$ cat src/rtl/floating_point_renormalizer.sv
`default_nettype none
// ============================================================================
// Module      : floating_point_renormalizer
// Description : Back end of the binary32 add datapath. Takes the result sign,
//               the shared exponent and the raw 25-bit mantissa sum,
//               renormalises the sum and packs an IEEE-754 binary32 word.
//               Valid/ready handshakes on the input and output sides; one
//               operation in flight at a time.
//
//               Default build: iterative normalisation, one bit per cycle.
//               Define FP_RENORM_FAST_EN to normalise in a single cycle
//               with a leading-one priority encoder (same results/flags).
//
// Ports       : clk        - clock, rising edge
//               rst        - synchronous active-high reset
//               in_valid   - operands valid
//               in_ready   - block idle, can accept
//               sign       - result sign
//               exp        - shared exponent of the aligned operands
//               mant       - mantissa sum (bit 24 carry, bit 23 hidden bit)
//               out_valid  - result valid
//               out_ready  - downstream accepts
//               result     - packed binary32
//               overflow   - carry renormalisation saturated to infinity
//               zero       - result is exact zero
// Revision    : 1.0 - initial release
// ============================================================================
module floating_point_renormalizer (
    input  logic        clk,
    input  logic        rst,
    input  logic        in_valid,
    output logic        in_ready,
    input  logic        sign,
    input  logic [7:0]  exp,
    input  logic [24:0] mant,
    output logic        out_valid,
    input  logic        out_ready,
    output logic [31:0] result,
    output logic        overflow,
    output logic        zero
);

    localparam logic [1:0] ST_IDLE  = 2'd0;
    localparam logic [1:0] ST_SHIFT = 2'd1;
    localparam logic [1:0] ST_DONE  = 2'd2;

    logic [1:0]  state;
    logic        sgn;
    logic [24:0] m;
    // Nine bits so the increment out of 254 is seen as 255 rather than wrapping.
    logic [8:0]  e;
    // Input exponent was all ones: pack the operand unchanged.
    logic        pass;

    assign in_ready  = (state == ST_IDLE);
    assign out_valid = (state == ST_DONE);

`ifdef FP_RENORM_FAST_EN
    // Leading-zero count of m[23:0] and the clamped left-shift amount.
    logic [8:0]  lz;
    logic [8:0]  shamt;
    logic [23:0] m_norm;
    logic [8:0]  e_norm;
    logic [8:0]  e_inc;

    always_comb begin
        lz = 9'd24;
        // Ascending scan: the highest set bit is the last to write lz.
        for (int i = 0; i < 24; i++) begin
            if (m[i]) begin
                lz = 9'(23 - i);
            end
        end
        // Never shift the exponent below 1; what remains is subnormal.
        shamt  = (lz > (e - 9'd1)) ? (e - 9'd1) : lz;
        m_norm = m[23:0] << shamt;
        e_norm = e - shamt;
        e_inc  = e + 9'd1;
    end
`endif

    always_ff @(posedge clk) begin
        if (rst) begin
            state    <= ST_IDLE;
            sgn      <= 1'b0;
            m        <= 25'h0;
            e        <= 9'h0;
            pass     <= 1'b0;
            result   <= 32'h0;
            overflow <= 1'b0;
            zero     <= 1'b0;
        end else begin
            case (state)
                ST_IDLE: begin
                    if (in_valid) begin
                        sgn      <= sign;
                        m        <= mant;
                        e        <= (exp == 8'h00) ? 9'd1 : {1'b0, exp};
                        pass     <= (exp == 8'hFF);
                        overflow <= 1'b0;
                        zero     <= 1'b0;
                        state    <= ST_SHIFT;
                    end
                end

                ST_SHIFT: begin
                    if (pass) begin
                        result <= {sgn, 8'hFF, m[22:0]};
                        state  <= ST_DONE;
                    end else if (m == 25'h0) begin
                        // Exact zero is always +0.
                        result <= 32'h0;
                        zero   <= 1'b1;
                        state  <= ST_DONE;
                    end else if (m[24]) begin
`ifdef FP_RENORM_FAST_EN
                        if (e_inc == 9'd255) begin
                            result   <= {sgn, 8'hFF, 23'h0};
                            overflow <= 1'b1;
                        end else begin
                            result <= {sgn, e_inc[7:0], m[23:1]};
                        end
                        state <= ST_DONE;
`else
                        // Truncating right shift; m[24] is clear afterwards,
                        // so this branch is taken at most once.
                        m <= {1'b0, m[24:1]};
                        e <= e + 9'd1;
                        if (e + 9'd1 == 9'd255) begin
                            result   <= {sgn, 8'hFF, 23'h0};
                            overflow <= 1'b1;
                            state    <= ST_DONE;
                        end
`endif
                    end else begin
`ifdef FP_RENORM_FAST_EN
                        if (m_norm[23]) begin
                            result <= {sgn, e_norm[7:0], m_norm[22:0]};
                        end else begin
                            result <= {sgn, 8'h00, m_norm[22:0]};
                        end
                        state <= ST_DONE;
`else
                        if (m[23]) begin
                            result <= {sgn, e[7:0], m[22:0]};
                            state  <= ST_DONE;
                        end else if (e > 9'd1) begin
                            m <= {m[23:0], 1'b0};
                            e <= e - 9'd1;
                        end else begin
                            // Exponent floor reached without a hidden bit.
                            result <= {sgn, 8'h00, m[22:0]};
                            state  <= ST_DONE;
                        end
`endif
                    end
                end

                ST_DONE: begin
                    if (out_ready) begin
                        state <= ST_IDLE;
                    end
                end

                default: begin
                    state <= ST_IDLE;
                end
            endcase
        end
    end

endmodule
`default_nettype wire

$ cat config.mk
export PLATFORM = asap7
export DESIGN_NAME = floating_point_renormalizer
export DESIGN_NICKNAME = d
export VERILOG_FILES = /design/src/rtl/floating_point_renormalizer.sv
export SDC_FILE = /design/constraint.sdc
export NUM_CORES = 1
export LEC_CHECK = 0
export BUFFER_PORTS_ARGS = -buffer_cell BUFx2_ASAP7_75t_R
export CAP_MARGIN = 20
export CELL_PAD_IN_SITES_DETAIL_PLACEMENT = 0
export CELL_PAD_IN_SITES_GLOBAL_PLACEMENT = 1
export CORE_MARGIN = 0.5
export CORE_UTILIZATION = 40
export CORNER = TC
export CTS_BUF_LIST = BUFx4_ASAP7_75t_R
export DETAILED_ROUTE_END_ITERATION = 10
export GPL_TIMING_DRIVEN = 0
export PLACE_DENSITY = 0.79
export SLEW_MARGIN = 0
export SYNTH_ARGS = -nofsm -noshare
export SYNTH_HDL_FRONTEND = slang
export SYNTH_SLANG_ARGS = --single-unit
$ cat constraint.sdc
# times in ps, capacitances in fF
create_clock -name clk -period 415 [get_ports clk]
set_input_delay 62.25 -clock clk [delete_from_list [all_inputs] [get_ports clk]]
set_output_delay 62.25 -clock clk [all_outputs]
set_load 2 [all_outputs]
# After elaboration in Yosys (flattened, before gate mapping)
# Cells that the tools add are included.
dict set report word_totals {
  reg_bits 72
  input_bits 38
  out_inout_bits 36
  wordCells 79
}
dict set report op_classes {
  n_addsub 2
  order_cmp 1
  n_eq_ne 17
  n_mux 39
  reduce_logical 11
}
# cell n
set op_table {}
lappend op_table {{32-bit 2-to-1 mux} 6}
lappend op_table {{25-bit 2-to-1 mux} 3}
lappend op_table {{24-bit 2-to-1 mux} 3}
lappend op_table {{9-bit 2-to-1 mux} 6}
lappend op_table {{25-bit one-hot mux with 2 select lines} 1}
lappend op_table {{25-bit logical NOT} 1}
lappend op_table {{9-bit one-hot mux with 2 select lines} 1}
lappend op_table {{2-bit 2-to-1 mux} 8}
lappend op_table {{2-bit != test, second input constant} 6}
lappend op_table {{4-bit AND reduction} 3}
lappend op_table {{6-bit AND reduction} 2}
lappend op_table {{5-bit != test, second input constant} 2}
lappend op_table {{9-bit by 1-bit adder with 9-bit output, second input constant} 1}
lappend op_table {{9-bit by 8-bit equality test with 1-bit output, second input constant} 1}
lappend op_table {{9-bit by 1-bit > comparator with 1-bit output, second input constant} 1}
lappend op_table {{9-bit by 1-bit subtractor with 9-bit output, second input constant} 1}
lappend op_table {{8-bit equality test, second input constant} 1}
lappend op_table {{8-bit logical NOT} 1}
lappend op_table {{8-bit 2-to-1 mux} 1}
lappend op_table {{1-bit 2-to-1 mux} 7}
lappend op_table {{3-bit != test, second input constant} 2}
lappend op_table {{6-bit != test, second input constant} 1}
lappend op_table {{2-bit one-hot mux with 3 select lines} 1}
lappend op_table {{4-bit by 1-bit != test with 1-bit output, second input constant} 1}
lappend op_table {{8 further kinds} 9}

# Longest topological paths before layout
# Gate-level depths: netlist (run 1).
dict set report logic_depth {
  word_depth 7
  mapped_depth 9
  ltp_nobuf 6
}

# Least setup slack after synthesis (run 1)
# OpenSTA, ideal clock, no wires.
dict set report synth_timing {
  path_kind {reg-to-reg}
  start {reg m[1]}
  end {reg result[22]}
  setup_time_ps 20.5
  arrival_time_ps 301.2
  required_time_ps 394.5
  path_slack_ps 93.3
  path_stages_with_launch 9
  n_path_buf 2
  period_less_slack_ps 321.7
  cell_sequence {DFFHQNx1 > AND4x1 > AND5x1 > AO32x1 > BUFx3 > OAI21x1 > BUFx2 > OR3x1 > NAND2x1}
}
dict set report synth_via {
  elab_chain_cells 3
  word_cells_on_any_way 6
  cone_classes {eq/ne: 2; mux: 2; reduce/logical: 2}
}
# element line_no
set synth_rtl {}
lappend synth_rtl {{start: declaration} 49} ;# logic [24:0] m;
lappend synth_rtl {{start signal: assignment} 97} ;# m <= mant;
lappend synth_rtl {{start signal: assignment} 127} ;# m <= {1'b0, m[24:1]};
lappend synth_rtl {{start signal: assignment} 148} ;# m <= {m[23:0], 1'b0};
lappend synth_rtl {{25-bit logical NOT *} 110} ;# end else if (m == 25'h0) begin
lappend synth_rtl {{5-bit != test (no source line) (tied with other cells)} -}
lappend synth_rtl {{3-bit AND reduction (no source line) / 32-bit 2-to-1 mux (equally long branches)} -}
lappend synth_rtl {{end signal: assignment} 108} ;# result <= {sgn, 8'hFF, m[22:0]};
lappend synth_rtl {{end signal: assignment} 130} ;# result <= {sgn, 8'hFF, 23'h0};
lappend synth_rtl {{end signal: assignment} 145} ;# result <= {sgn, e[7:0], m[22:0]};
lappend synth_rtl {{end: declaration} 38} ;# output logic [31:0] result,
# Mark *: on every way between the ends. The rest lies on a longest branch, timed or not.
# A chain may end at the register's enable or synchronous reset.

# Final worst setup path (run 1)
# Ends and elaborated chain as after synthesis.

==> results of run 1 <==
==> worst max-delay path, stage by stage (launching register included) <==
cell and delay [ps]:
DFFHQNx1_ASAP7_75t_R 76, AND4x1_ASAP7_75t_R 38, AND5x1_ASAP7_75t_R 52, AO32x1_ASAP7_75t_R 31, BUFx3_ASAP7_75t_R 24, OAI21x1_ASAP7_75t_R 23
BUFx2_ASAP7_75t_R 46, OR3x1_ASAP7_75t_R 38, NAND2x1_ASAP7_75t_R 14
==> per-layer routing <==
metal | up-vias | routed length (um) | global-route usage
M1 | 1878 | - | -
M2 | 2567 | 562 | 0.224
M3 | 241 | 651 | 0.186
M4 | 55 | 92 | 0.0204
M5 | 0 | 42 | 0.0364
M6 | 0 | 0 | 0
M7 | - | 0 | 0
==> cell families after synthesis <==
kind of cell	Yosys count	synth area share
flip-flops	72	0.353
buffers and inverters	88	0.0870
XOR/XNOR	3	0.00808
AO/OA/AOI/OAI	159	0.305
AND/OR/NAND/NOR	163	0.248
==> worst min-delay path by stage <==
stage / startpoint / end / slack (ps) / cells after the start
after floorplan: result[23]$_SDFFE_PP0P_ / result[23]$_SDFFE_PP0P_ / 56 / 1
after global placement: result[30]$_SDFFE_PP0P_ / result[30]$_SDFFE_PP0P_ / 59 / 1
after detailed placement: result[24]$_SDFFE_PP0P_ / result[24]$_SDFFE_PP0P_ / 58 / 1
after CTS: out_ready / state[1]$_SDFFE_PP0P_ / 20 / 3
after global routing: out_ready / state[1]$_SDFFE_PP0P_ / 18 / 3
final: out_ready / state[1]$_SDFFE_PP0P_ / 22 / 3
==> cells in the final DEF (no fill, tap or decap), types with 2 or more instances in the layout <==
| cell type | netlist | routed |
|---|---|---|
| BUFx2_ASAP7_75t_R | 38 | 111 |
| DFFHQNx1_ASAP7_75t_R | 72 | 72 |
| OR3x1_ASAP7_75t_R | 56 | 56 |
| OA21x2_ASAP7_75t_R | 48 | 48 |
| INVx1_ASAP7_75t_R | 45 | 45 |
| OA211x2_ASAP7_75t_R | 37 | 37 |
| NAND2x1_ASAP7_75t_R | 35 | 35 |
| NOR2x1_ASAP7_75t_R | 28 | 28 |
| OAI21x1_ASAP7_75t_R | 26 | 26 |
| AO21x1_ASAP7_75t_R | 20 | 20 |
| AND4x1_ASAP7_75t_R | 14 | 14 |
| AOI211x1_ASAP7_75t_R | 12 | 12 |
| AND3x1_ASAP7_75t_R | 10 | 10 |
| BUFx4_ASAP7_75t_R | 0 | 10 |
| AND2x2_ASAP7_75t_R | 8 | 8 |
| AOI21x1_ASAP7_75t_R | 7 | 7 |
| AO32x1_ASAP7_75t_R | 6 | 6 |
| BUFx3_ASAP7_75t_R | 5 | 5 |
| OR4x1_ASAP7_75t_R | 4 | 4 |
| AND5x1_ASAP7_75t_R | 3 | 3 |
| INVx2_ASAP7_75t_R | 0 | 3 |
| OR2x2_ASAP7_75t_R | 2 | 2 |
| OR5x1_ASAP7_75t_R | 2 | 2 |
| XNOR2x2_ASAP7_75t_R | 2 | 2 |
| INVx3_ASAP7_75t_R | 0 | 2 |
==> state kept, by name (all words and copies together), names as in the netlist <==
register,cells
result,32
m,25
e,9
state,2
overflow,1
pass,1
sgn,1
zero,1
==> cell type report <==
| type | instances | area [um^2] | share of cell area |
|---|---|---|---|
| sequential | 72 | 21.0 | 0.305 |
| inverter | 45 | 1.97 | 0.0286 |
| buffer | 43 | 3.21 | 0.0466 |
| clock buffer | 10 | 1.02 | 0.0148 |
| timing repair buffer | 73 | 5.32 | 0.0773 |
| tap | 90 | 2.62 | 0.0381 |
| multi-input combinational | 325 | 33.3 | 0.485 |
| clock inverter | 5 | 0.321 | 0.00466 |
==> metrics by stage <==
step           area (um^2)  hold WS (ps)
3_5_place_dp          67.5          57.8
6_report              68.8          22.4
4_1_cts               68.8          19.8
5_1_grt               68.8          18.1
2_1_floorplan         59.5          56.4
3_3_place_gp          67.5          58.7
==> power by group through the flow <==
| stage | sequential, uW | clock (uW) | combinational (uW) |
|---|---|---|---|
| global placement | 307 | 0 | 341 |
| floorplan | 301 | 0 | 292 |
| global route | 301 | 128 | 361 |
| finish | 298 | 119 | 345 |
| detailed placement | 307 | 0 | 343 |
| CTS | 298 | 121 | 344 |
==> key figures, run 1 <==
Yosys
  • Post-synth ARST share: 0
  • Most instantiated flip-flop cell in the synthesis netlist: DFFHQNx1_ASAP7_75t_R
  • Share of Yosys cell area claimed by the top area cell type: 0.353
  • Count leader, synth: DFFHQNx1_ASAP7_75t_R
  • Post-synth design cell area: 59.5 um^2
  • Net count after synthesis: 523
  • Synth cell types: 27
  • Mean area per synthesized cell: 0.123 um^2
  • Count of synthesis-stage warnings from yosys: 1
  • Synth Register Bits: 72
  • Cell type with the highest aggregate area in the netlist: DFFHQNx1_ASAP7_75t_R
  • Seq/Total Area, Yosys: 0.353
  • Cells after synthesis: 485
  • Top area cells in the synthesized netlist: DFFHQNx1_ASAP7_75t_R, OA21x2_ASAP7_75t_R, OR3x1_ASAP7_75t_R, OA211x2_ASAP7_75t_R, NAND2x1_ASAP7_75t_R
  • Most numerous cell types in the synthesized netlist: DFFHQNx1_ASAP7_75t_R, OR3x1_ASAP7_75t_R, OA21x2_ASAP7_75t_R, INVx1_ASAP7_75t_R, BUFx2_ASAP7_75t_R

Power
  • Portion of total power attributed to combinational logic: 0.452
  • Power share of the clock group: 0.156
  • Highest ir drop seen on vdd: 1950 uV
  • Power share of the sequential group: 0.392
  • Total internal power: 468 uW
  • Sw Share: 0.386
  • Total power divided by cell area: 11100 nW/um^2
  • Power dissipated by switching net loads: 294 uW
  • Overall power of the completed layout: 762 uW
  • Static leakage power: 0.0594 uW

Clock network
  • TritonCTS clock tree: done
  • Hold bufs inserted after CTS: 0
  • Number of instances resized during post-cts repair: 0
  • Number of H-tree branching levels: 3
  • Clock Path Buffers: 2
  • Setup repair bufs after CTS: 0
  • Total number of clock tree sinks: 72
  • TritonCTS buffer count: 9
  • Clock transition at path regs: 21 ps
  • Insertion delay of the later-clocked pin in the worst-skew pair: 64 ps
  • Clock tree root driver cell: BUFx4_ASAP7_75t_R

Finish
  • Area growth from synthesis to final layout: 15.6%
  • Layout Utilization: 0.466
  • Final Non-Filler Cells: 663
  • Final nets: 607
  • Fraction of final layout cells sized beyond drive strength 1: 0.401
  • Antenna diode count: 0
  • Number of filler cells placed in the layout: 780

Drt
  • Number of nets still failing antenna checks after routing: 0
  • Number of remaining DRC errors: 0
  • Drt wl/cell: 2.03 um
  • Detailed Route WL: 1.35 mm
  • Starting DRT DRC Count: 127
  • Length of the first detailed-routing pass in iterations: 4
  • Total vias in the final route: 4741
  • Average via count per standard cell: 7.15

Worst setup path
  • Timing endpoint of the critical path: result[22]$_SDFFE_PP0P_
  • Critical Path Fanout Max: 10
  • FF-to-FF path depth: 8
  • Worst endpoint required time: 465 ps
  • R2r setup slk: 57 ps
  • Crit path kind: reg2reg
  • Launching element of the worst setup path: m[1]$_SDFFE_PP0P_
  • Worst endpoint data arrival time: 408 ps
  • Capturing point of the worst reg2reg path: result[22]$_SDFFE_PP0P_
  • Launch point of the worst reg-to-reg path: m[1]$_SDFFE_PP0P_
  • Worst Setup End Kind: flip-flop
  • Crit start category: flip-flop

STA
  • Fin Clk Skew: 4.36 ps
  • Maximum frequency from static timing analysis: 2790 MHz
  • Max-slew violations: 0
  • Setup violators final: 0
  • Max-slew headroom at the worst pin: 0.735
  • Transition time of the tightest slew-check pin: 84.8 ps
  • Setup repair after global routing missed its margin: no
  • Final critical-path share of the clock period: 0.863
  • Minimum period implied by the final worst setup slack: 358 ps
  • Setup Total Neg Slack: 0 ps
  • Worst setup slack after layout: 57.0 ps
  • Fin. Hold Viols: 0

GRT
  • Aggregate global routing overflow: 0
  • Largest net degree at the start of global routing: 12
  • First-pass GRT wire length: 2.12 mm
  • Via count of the first global-routing pass: 4401
  • GRT Overall Usage: 0.0961

Floorplanning
  • Horiz. Die Dim: 13.2 um
  • Starting utilization of the core area: 0.403
  • Number of top-level pins: 74
  • Core Rows: 45
  • CORE AREA: 148 um^2
  • Die Outline Area: 174 um^2
  • Die Y-Extent: 13.2 um

Place
  • Count of placed standard cells including taps: 648
  • Sum of net half-perimeters after detailed placement: 993 um
  • Number of I/O port buffers: 73
  • RD Place Congestion: 0.552
  • Post-Place Setup Slack: 58.3 ps

Worst hold path
  • Path type of the worst min-delay path: in2reg

Run status
  • Outcome: complete, no violations

Job
  • Max Cap Viol: 0
(Power assumes the default switching activity.)
==> inputs of run 2 (changes only) <==
--- a/config.mk
+++ b/config.mk
@@ -16,7 +16,7 @@
 export DETAILED_ROUTE_END_ITERATION = 10
 export GPL_TIMING_DRIVEN = 0
 export PLACE_DENSITY = 0.79
-export SLEW_MARGIN = 0
+export RECOVER_POWER = 50
 export SYNTH_ARGS = -nofsm -noshare
 export SYNTH_HDL_FRONTEND = slang
 export SYNTH_SLANG_ARGS = --single-unit
==> key figures, run 2 (synthesis results as in run 1) <==
Drt
  • Total vias in the final route: 4698 (-0.91%)
  • Number of nets still failing antenna checks after routing: 0 (unchanged)
  • Average via count per standard cell: 7.09 (-0.91%)
  • Drt wl/cell: 2.03 um (-0.37%)
  • Length of the first detailed-routing pass in iterations: 4 (unchanged)
  • Starting DRT DRC Count: 118 (-7.1%)
  • Number of remaining DRC errors: 0 (unchanged)
  • Detailed Route WL: 1.34 mm (-0.37%)

STA
  • Fin. Hold Viols: 0 (unchanged)
  • Setup Total Neg Slack: 0 ps (unchanged)
  • Final critical-path share of the clock period: 0.884 (+0.0212)
  • Setup repair after global routing missed its margin: no
  • Maximum frequency from static timing analysis: 2730 MHz (-2.4%)
  • Worst setup slack after layout: 48.2 ps (-8.81 ps)
  • Fin Hold WS: 22.3 ps (-0.0832 ps)
  • Setup violators final: 0 (unchanged)
  • Fin Clk Skew: 4.31 ps (-0.0512 ps)
  • Max-slew violations: 0 (unchanged)
  • Max-slew headroom at the worst pin: 0.726 (-0.00837)
  • Transition time of the tightest slew-check pin: 87.5 ps (+2.68 ps)
  • Minimum period implied by the final worst setup slack: 367 ps (+8.81 ps)

Clock network
  • TritonCTS clock tree: done
  • Clock Path Buffers: 2 (unchanged)
  • Total number of clock tree sinks: 72 (unchanged)
  • Insertion delay of the later-clocked pin in the worst-skew pair: 64 ps (about the same)
  • Clock transition at path regs: 21 ps (about the same)
  • Number of instances resized during post-cts repair: 0 (unchanged)
  • Number of H-tree branching levels: 3 (unchanged)
  • Hold bufs inserted after CTS: 0 (unchanged)
  • Clock tree root driver cell: BUFx4_ASAP7_75t_R
  • Setup repair bufs after CTS: 0 (unchanged)
  • TritonCTS buffer count: 9 (unchanged)

GRT
  • GRT Overall Usage: 0.0961 (unchanged)
  • First-pass GRT wire length: 2.12 mm (unchanged)
  • Via count of the first global-routing pass: 4401 (unchanged)
  • Largest net degree at the start of global routing: 12 (unchanged)
  • Aggregate global routing overflow: 0 (unchanged)

Floorplanning
  • Horiz. Die Dim: 13.2 um (unchanged)
  • CORE AREA: 148 um^2 (unchanged)
  • Number of top-level pins: 74 (unchanged)
  • Die Y-Extent: 13.2 um (unchanged)
  • Starting utilization of the core area: 0.403 (unchanged)
  • Core Rows: 45 (unchanged)
  • Die Outline Area: 174 um^2 (unchanged)

Power
  • Total power divided by cell area: 11100 nW/um^2 (-0.20%)
  • Power share of the sequential group: 0.393 (about the same)
  • Sw Share: 0.386 (about the same)
  • Power dissipated by switching net loads: 293 uW (-0.24%)
  • Highest ir drop seen on vdd: 1950 uV (about the same)
  • Static leakage power: 0.0593 uW (-0.12%)
  • Portion of total power attributed to combinational logic: 0.451 (about the same)
  • Total internal power: 467 uW (-0.24%)
  • Power share of the clock group: 0.156 (about the same)

Finish
  • Area used by multi-input combinational logic: 33.3 um^2 (unchanged)
  • Commonest non-fill, non-tap cell in the layout: BUFx2_ASAP7_75t_R
  • Top reg by flops: result
  • Fraction of final layout cells sized beyond drive strength 1: 0.401 (unchanged)
  • Sequential cell area: 21.0 um^2 (unchanged)
  • Final nets: 607 (unchanged)
  • Antenna diode count: 0 (unchanged)
  • Area growth from synthesis to final layout: 15.6% (about the same)
  • Max FFs per register: 32 (unchanged)
  • Registers with the highest flip-flop counts: result: 32 flops, m: 25 flops, e: 9 flops
  • Layout Utilization: 0.466 (about the same)
  • Number of filler cells placed in the layout: 781 (+0.13%)
  • Most frequent cells in the layout: BUFx2_ASAP7_75t_R, DFFHQNx1_ASAP7_75t_R, OR3x1_ASAP7_75t_R

Place
  • Number of I/O port buffers: 73 (unchanged)
  • Sum of net half-perimeters after detailed placement: 993 um (unchanged)
  • Post-Place Setup Slack: 58.3 ps (unchanged)
  • RD Place Congestion: 0.552 (unchanged)

Job
  • Max Cap Viol: 0 (unchanged)

Worst setup path
  • Crit start category: flip-flop
  • Worst endpoint data arrival time: 417 ps (+9 ps)
  • Crit-path leading delay family: compound AO/OA/AOI/OAI gates
  • Worst endpoint required time: 465 ps (about the same)
  • Worst Setup End Kind: flip-flop
  • Crit path kind: reg2reg
  • Maximum single-stage delay on the critical path: 76 ps (about the same)
  • Launching element of the worst setup path: m[1]$_SDFFE_PP0P_
  • Number of buffer and inverter instances along the worst setup path: 2 (unchanged)
  • Launch point of the worst reg-to-reg path: m[1]$_SDFFE_PP0P_
  • Critical Path Fanout Max: 10 (unchanged)
  • Crit-path cells: AND4x1, AND5x1, AO32x1, BUFx2, AOI21x1, BUFx2, OA211x2, AOI211x1
  • CP max stage cell: DFFHQNx1_ASAP7_75t_R
  • Most used cell along the critical path: BUFx2_ASAP7_75t_R

Worst hold path
  • Startpoint of the tightest hold check path: out_ready
  • Path type of the worst min-delay path: in2reg

Run status
  • Outcome: complete, no violations
[run 2: cell types whose count changed in the layout (fill, tap and decap cells not counted)]
cell	change
BUFx3_ASAP7_75t_R	-2
BUFx2_ASAP7_75t_R	+2
[run 2: power by group through the flow]
stage               Clock, uW  Sequential (uW)  Combinational [uW]
finish                    119              298                 343
CTS                       121              298                 344
global route              128              301                 360
global placement            0              307                 341
detailed placement          0              307                 343
floorplan                   0              301                 292
[run 2: final timing paths]
path | end | slack [ps] | depth (start not counted)
worst max-delay path | e[1]$_SDFFE_PP0P_ | 48 | 8
worst min-delay path | state[1]$_SDFFE_PP0P_ | 22 | 3
worst max register to register | e[1]$_SDFFE_PP0P_ | 48 | 8
worst min register to register | result[24]$_SDFFE_PP0P_ | 58 | 1
[run 2: metal layers]
| metal | wire (um) | GRT usage | up-vias |
|---|---|---|---|
| M7 | 0 | 0 | - |
| M6 | 0 | 0 | 0 |
| M5 | 42 | 0.0364 | 0 |
| M4 | 93 | 0.0204 | 57 |
| M3 | 647 | 0.186 | 228 |
| M2 | 560 | 0.224 | 2535 |
| M1 | - | - | 1878 |
[run 2: tightest hold or removal path, stage by stage]
cell	delay [ps]
BUFx2_ASAP7_75t_R	13
OR3x1_ASAP7_75t_R	16
AOI21x1_ASAP7_75t_R	9
[run 2: layout make-up]
class	count	area share
sequential	72	0.305
timing repair buffer	73	0.0774
clock buffer	10	0.0148
tap	90	0.0382
inverter	45	0.0286
multi-input combinational	325	0.485
clock inverter	5	0.00466
buffer	43	0.0462
[run 2: stage by stage]
stage / cells / instance area, um^2 / total power, uW
floorplan: 485 / 59.5 / 593
global placement: 648 / 67.5 / 648
detailed placement: 648 / 67.5 / 651
CTS: 663 / 68.8 / 763
global route: 663 / 68.8 / 788
finish: 663 / 68.8 / 760
==> inputs of run 3 (changes only) <==
--- a/config.mk
+++ b/config.mk
@@ -9,6 +9,7 @@
 export CAP_MARGIN = 20
 export CELL_PAD_IN_SITES_DETAIL_PLACEMENT = 0
 export CELL_PAD_IN_SITES_GLOBAL_PLACEMENT = 1
+export CORE_ASPECT_RATIO = 1.4
 export CORE_MARGIN = 0.5
 export CORE_UTILIZATION = 40
 export CORNER = TC
==> constraint.sdc (replaced) <==
# times in ps, capacitances in fF
create_clock -name clk -period 415 [get_ports clk]
set_input_delay 0 -clock clk [delete_from_list [all_inputs] [get_ports clk]]
set_output_delay 0 -clock clk [all_outputs]
set_load 2 [all_outputs]
==> key figures, run 3 (synthesis results as in run 1) <==
STA
  • Setup Total Neg Slack: 0 ps (unchanged)
  • Fin. Hold Viols: 0 (unchanged)
  • Maximum frequency from static timing analysis: 2710 MHz (-0.75%)
  • Max-slew headroom at the worst pin: 0.747 (+0.0204)
  • Transition time of the tightest slew-check pin: 81.0 ps (-6.52 ps)
  • Max-slew violations: 0 (unchanged)
  • Final critical-path share of the clock period: 0.891 (+0.00670)
  • Setup violators final: 0 (unchanged)
  • Minimum period implied by the final worst setup slack: 370 ps (+2.78 ps)
  • Setup repair after global routing missed its margin: no
  • Fin Clk Skew: 4.07 ps (-0.232 ps)

Job
  • Max Cap Viol: 0 (unchanged)

GRT
  • GRT Overall Usage: 0.0986 (+0.00258)
  • Aggregate global routing overflow: 0 (unchanged)
  • First-pass GRT wire length: 2.18 mm (+2.9%)
  • Largest net degree at the start of global routing: 13 (+1)
  • Via count of the first global-routing pass: 4724 (+7.3%)

Power
  • Static leakage power: 0.0636 uW (+7.1%)
  • Portion of total power attributed to combinational logic: 0.456 (+0.005)
  • Sw Share: 0.388 (+0.00246)
  • Highest ir drop seen on vdd: 3320 uV (+70%)
  • Total internal power: 477 uW (+2.1%)
  • Total power divided by cell area: 10600 nW/um^2 (-4.0%)
  • Power share of the clock group: 0.160 (+0.004)
  • Power dissipated by switching net loads: 303 uW (+3.2%)
  • Power share of the sequential group: 0.384 (-0.009)

Clock network
  • Number of H-tree branching levels: 3 (unchanged)
  • TritonCTS clock tree: done
  • TritonCTS buffer count: 9 (unchanged)
  • Clock tree root driver cell: BUFx4_ASAP7_75t_R
  • Clock transition at path regs: 23 ps (+2 ps)
  • Insertion delay of the later-clocked pin in the worst-skew pair: 64 ps (about the same)
  • Number of instances resized during post-cts repair: 0 (unchanged)
  • Setup repair bufs after CTS: 0 (unchanged)
  • Total number of clock tree sinks: 72 (unchanged)
  • Hold bufs inserted after CTS: 55 (+55)
  • Clock Path Buffers: 2 (unchanged)

Drt
  • Detailed Route WL: 1.37 mm (+1.6%)
  • Number of remaining DRC errors: 0 (unchanged)
  • Length of the first detailed-routing pass in iterations: 4 (unchanged)
  • Drt wl/cell: 1.86 um (-8.4%)
  • Starting DRT DRC Count: 93 (-21%)
  • Average via count per standard cell: 6.64 (-6.3%)
  • Number of nets still failing antenna checks after routing: 0 (unchanged)
  • Total vias in the final route: 4885 (+4.0%)

Floorplanning
  • Die Outline Area: 175 um^2 (+0.21%)
  • Die Y-Extent: 15.4 um (+17%)
  • Core Rows: 53 (+18%)
  • Horiz. Die Dim: 11.3 um (-14%)
  • Number of top-level pins: 74 (unchanged)
  • Starting utilization of the core area: 0.405 (+0.00220)
  • CORE AREA: 147 um^2 (-0.54%)

Finish
  • Final Non-Filler Cells: 736 (+11%)
  • Area growth from synthesis to final layout: 23.4%
  • Registers with the highest flip-flop counts: result: 32 flops, m: 25 flops, e: 9 flops
  • Final nets: 663 (+9.2%)
  • Antenna diode count: 0 (unchanged)
  • Most frequent cells in the layout: BUFx2_ASAP7_75t_R, DFFHQNx1_ASAP7_75t_R, OR3x1_ASAP7_75t_R
  • Top reg by flops: result
  • Number of filler cells placed in the layout: 847 (+8.5%)
  • Max FFs per register: 32 (unchanged)
  • Fraction of final layout cells sized beyond drive strength 1: 0.456 (+0.0542)
  • Commonest non-fill, non-tap cell in the layout: BUFx2_ASAP7_75t_R

Worst setup path
  • Capturing point of the worst reg2reg path: e[1]$_SDFFE_PP0P_
  • Worst endpoint required time: 465 ps (about the same)
  • Crit-path cells: AND4x1, AND5x1, AO32x1, BUFx2, AOI21x1, BUFx2, OA211x2, AOI211x1
  • Maximum single-stage delay on the critical path: 76 ps (about the same)
  • Critical Path Fanout Max: 10 (unchanged)
  • Crit start category: flip-flop
  • Worst Setup End Kind: flip-flop
  • Launching element of the worst setup path: m[1]$_SDFFE_PP0P_
  • Launch point of the worst reg-to-reg path: m[1]$_SDFFE_PP0P_
  • Most used cell along the critical path: BUFx2_ASAP7_75t_R
  • Timing endpoint of the critical path: e[1]$_SDFFE_PP0P_
  • R2r setup slk: 45 ps (-3 ps)
  • Worst endpoint data arrival time: 420 ps (+3 ps)
  • FF-to-FF path depth: 8 (unchanged)
  • Crit path kind: reg2reg
  • CP max stage cell: DFFHQNx1_ASAP7_75t_R

Place
  • Sum of net half-perimeters after detailed placement: 1.02 mm (+2.9%)
  • RD Place Congestion: 0.538 (-2.6%)
  • Number of I/O port buffers: 73 (unchanged)
  • Count of placed standard cells including taps: 664 (+2.5%)

Run status
  • Outcome: complete, no violations

Worst hold path
  • Path type of the worst min-delay path: in2reg
run 3: power by group through the flow:
stage                     Sequential [uW]  Clock (uW)  Combinational (uW)
after floorplan                       301           0                 292
after global placement                308           0                 342
after detailed placement              308           0                 343
after CTS                             299         126                 355
after global routing                  302         134                 370
final                                 299         125                 355
run 3: how the worst min path moves through the flow:
stage | startpoint | endpoint | slack [ps] | cells after the start
2_1_floorplan | out_ready | state[1]$_SDFFE_PP0P_ | 13 | 2
3_3_place_gp | out_ready | state[1]$_SDFFE_PP0P_ | 29 | 3
3_5_place_dp | out_ready | state[1]$_SDFFE_PP0P_ | 29 | 3
4_1_cts | exp[1] | e[1]$_SDFFE_PP0P_ | 0.6 | 5
5_1_grt | mant[6] | m[6]$_SDFFE_PP0P_ | 0.2 | 4
6_report | out_ready | state[1]$_SDFFE_PP0P_ | 3 | 6
run 3: cell type report:
class                   count  area, um^2  share of cell area
plain buffers              43        3.18              0.0433
clock buffers              10        1.02              0.0139
clock inverters             6       0.437             0.00596
inverters                  45        1.97              0.0268
multi-input cells         325        33.3               0.454
flip-flops and latches     72        21.0               0.286
well taps                 106        3.09              0.0421
repair buffers            129        9.40               0.128
run 3: through the flow:
step / utilization / hold WS, ps / worst slack, ps / area [um^2] / power, uW
after global routing: 0.500 / 0.158 / 35.8 / 73.4 / 806
after CTS: 0.500 / 0.622 / 59.2 / 73.4 / 780
after global placement: 0.463 / 29.2 / 58.6 / 67.9 / 649
after detailed placement: 0.463 / 28.9 / 57.9 / 67.9 / 651
final: 0.500 / 3.02 / 45.4 / 73.4 / 779
after floorplan: - / 12.8 / 93.3 / 59.5 / 593
run 3: metal layers:
metal | track usage | routed length [um] | vias to the layer above
M1 | - | - | 1991
M7 | 0 | 0 | -
M3 | 0.226 | 752 | 205
M4 | 0.0189 | 80 | 55
M5 | 0.0260 | 34 | 2
M2 | 0.201 | 497 | 2632
M6 | 0 | 1 | 0
run 3: critical path, delay by kind of cell, from the launching register on:
family	cells	cell delay, ps
DFF	1	76
AOI/OAI and AO/OA	4	117
and+or+nand+nor	2	89
buffers and inverters	2	71
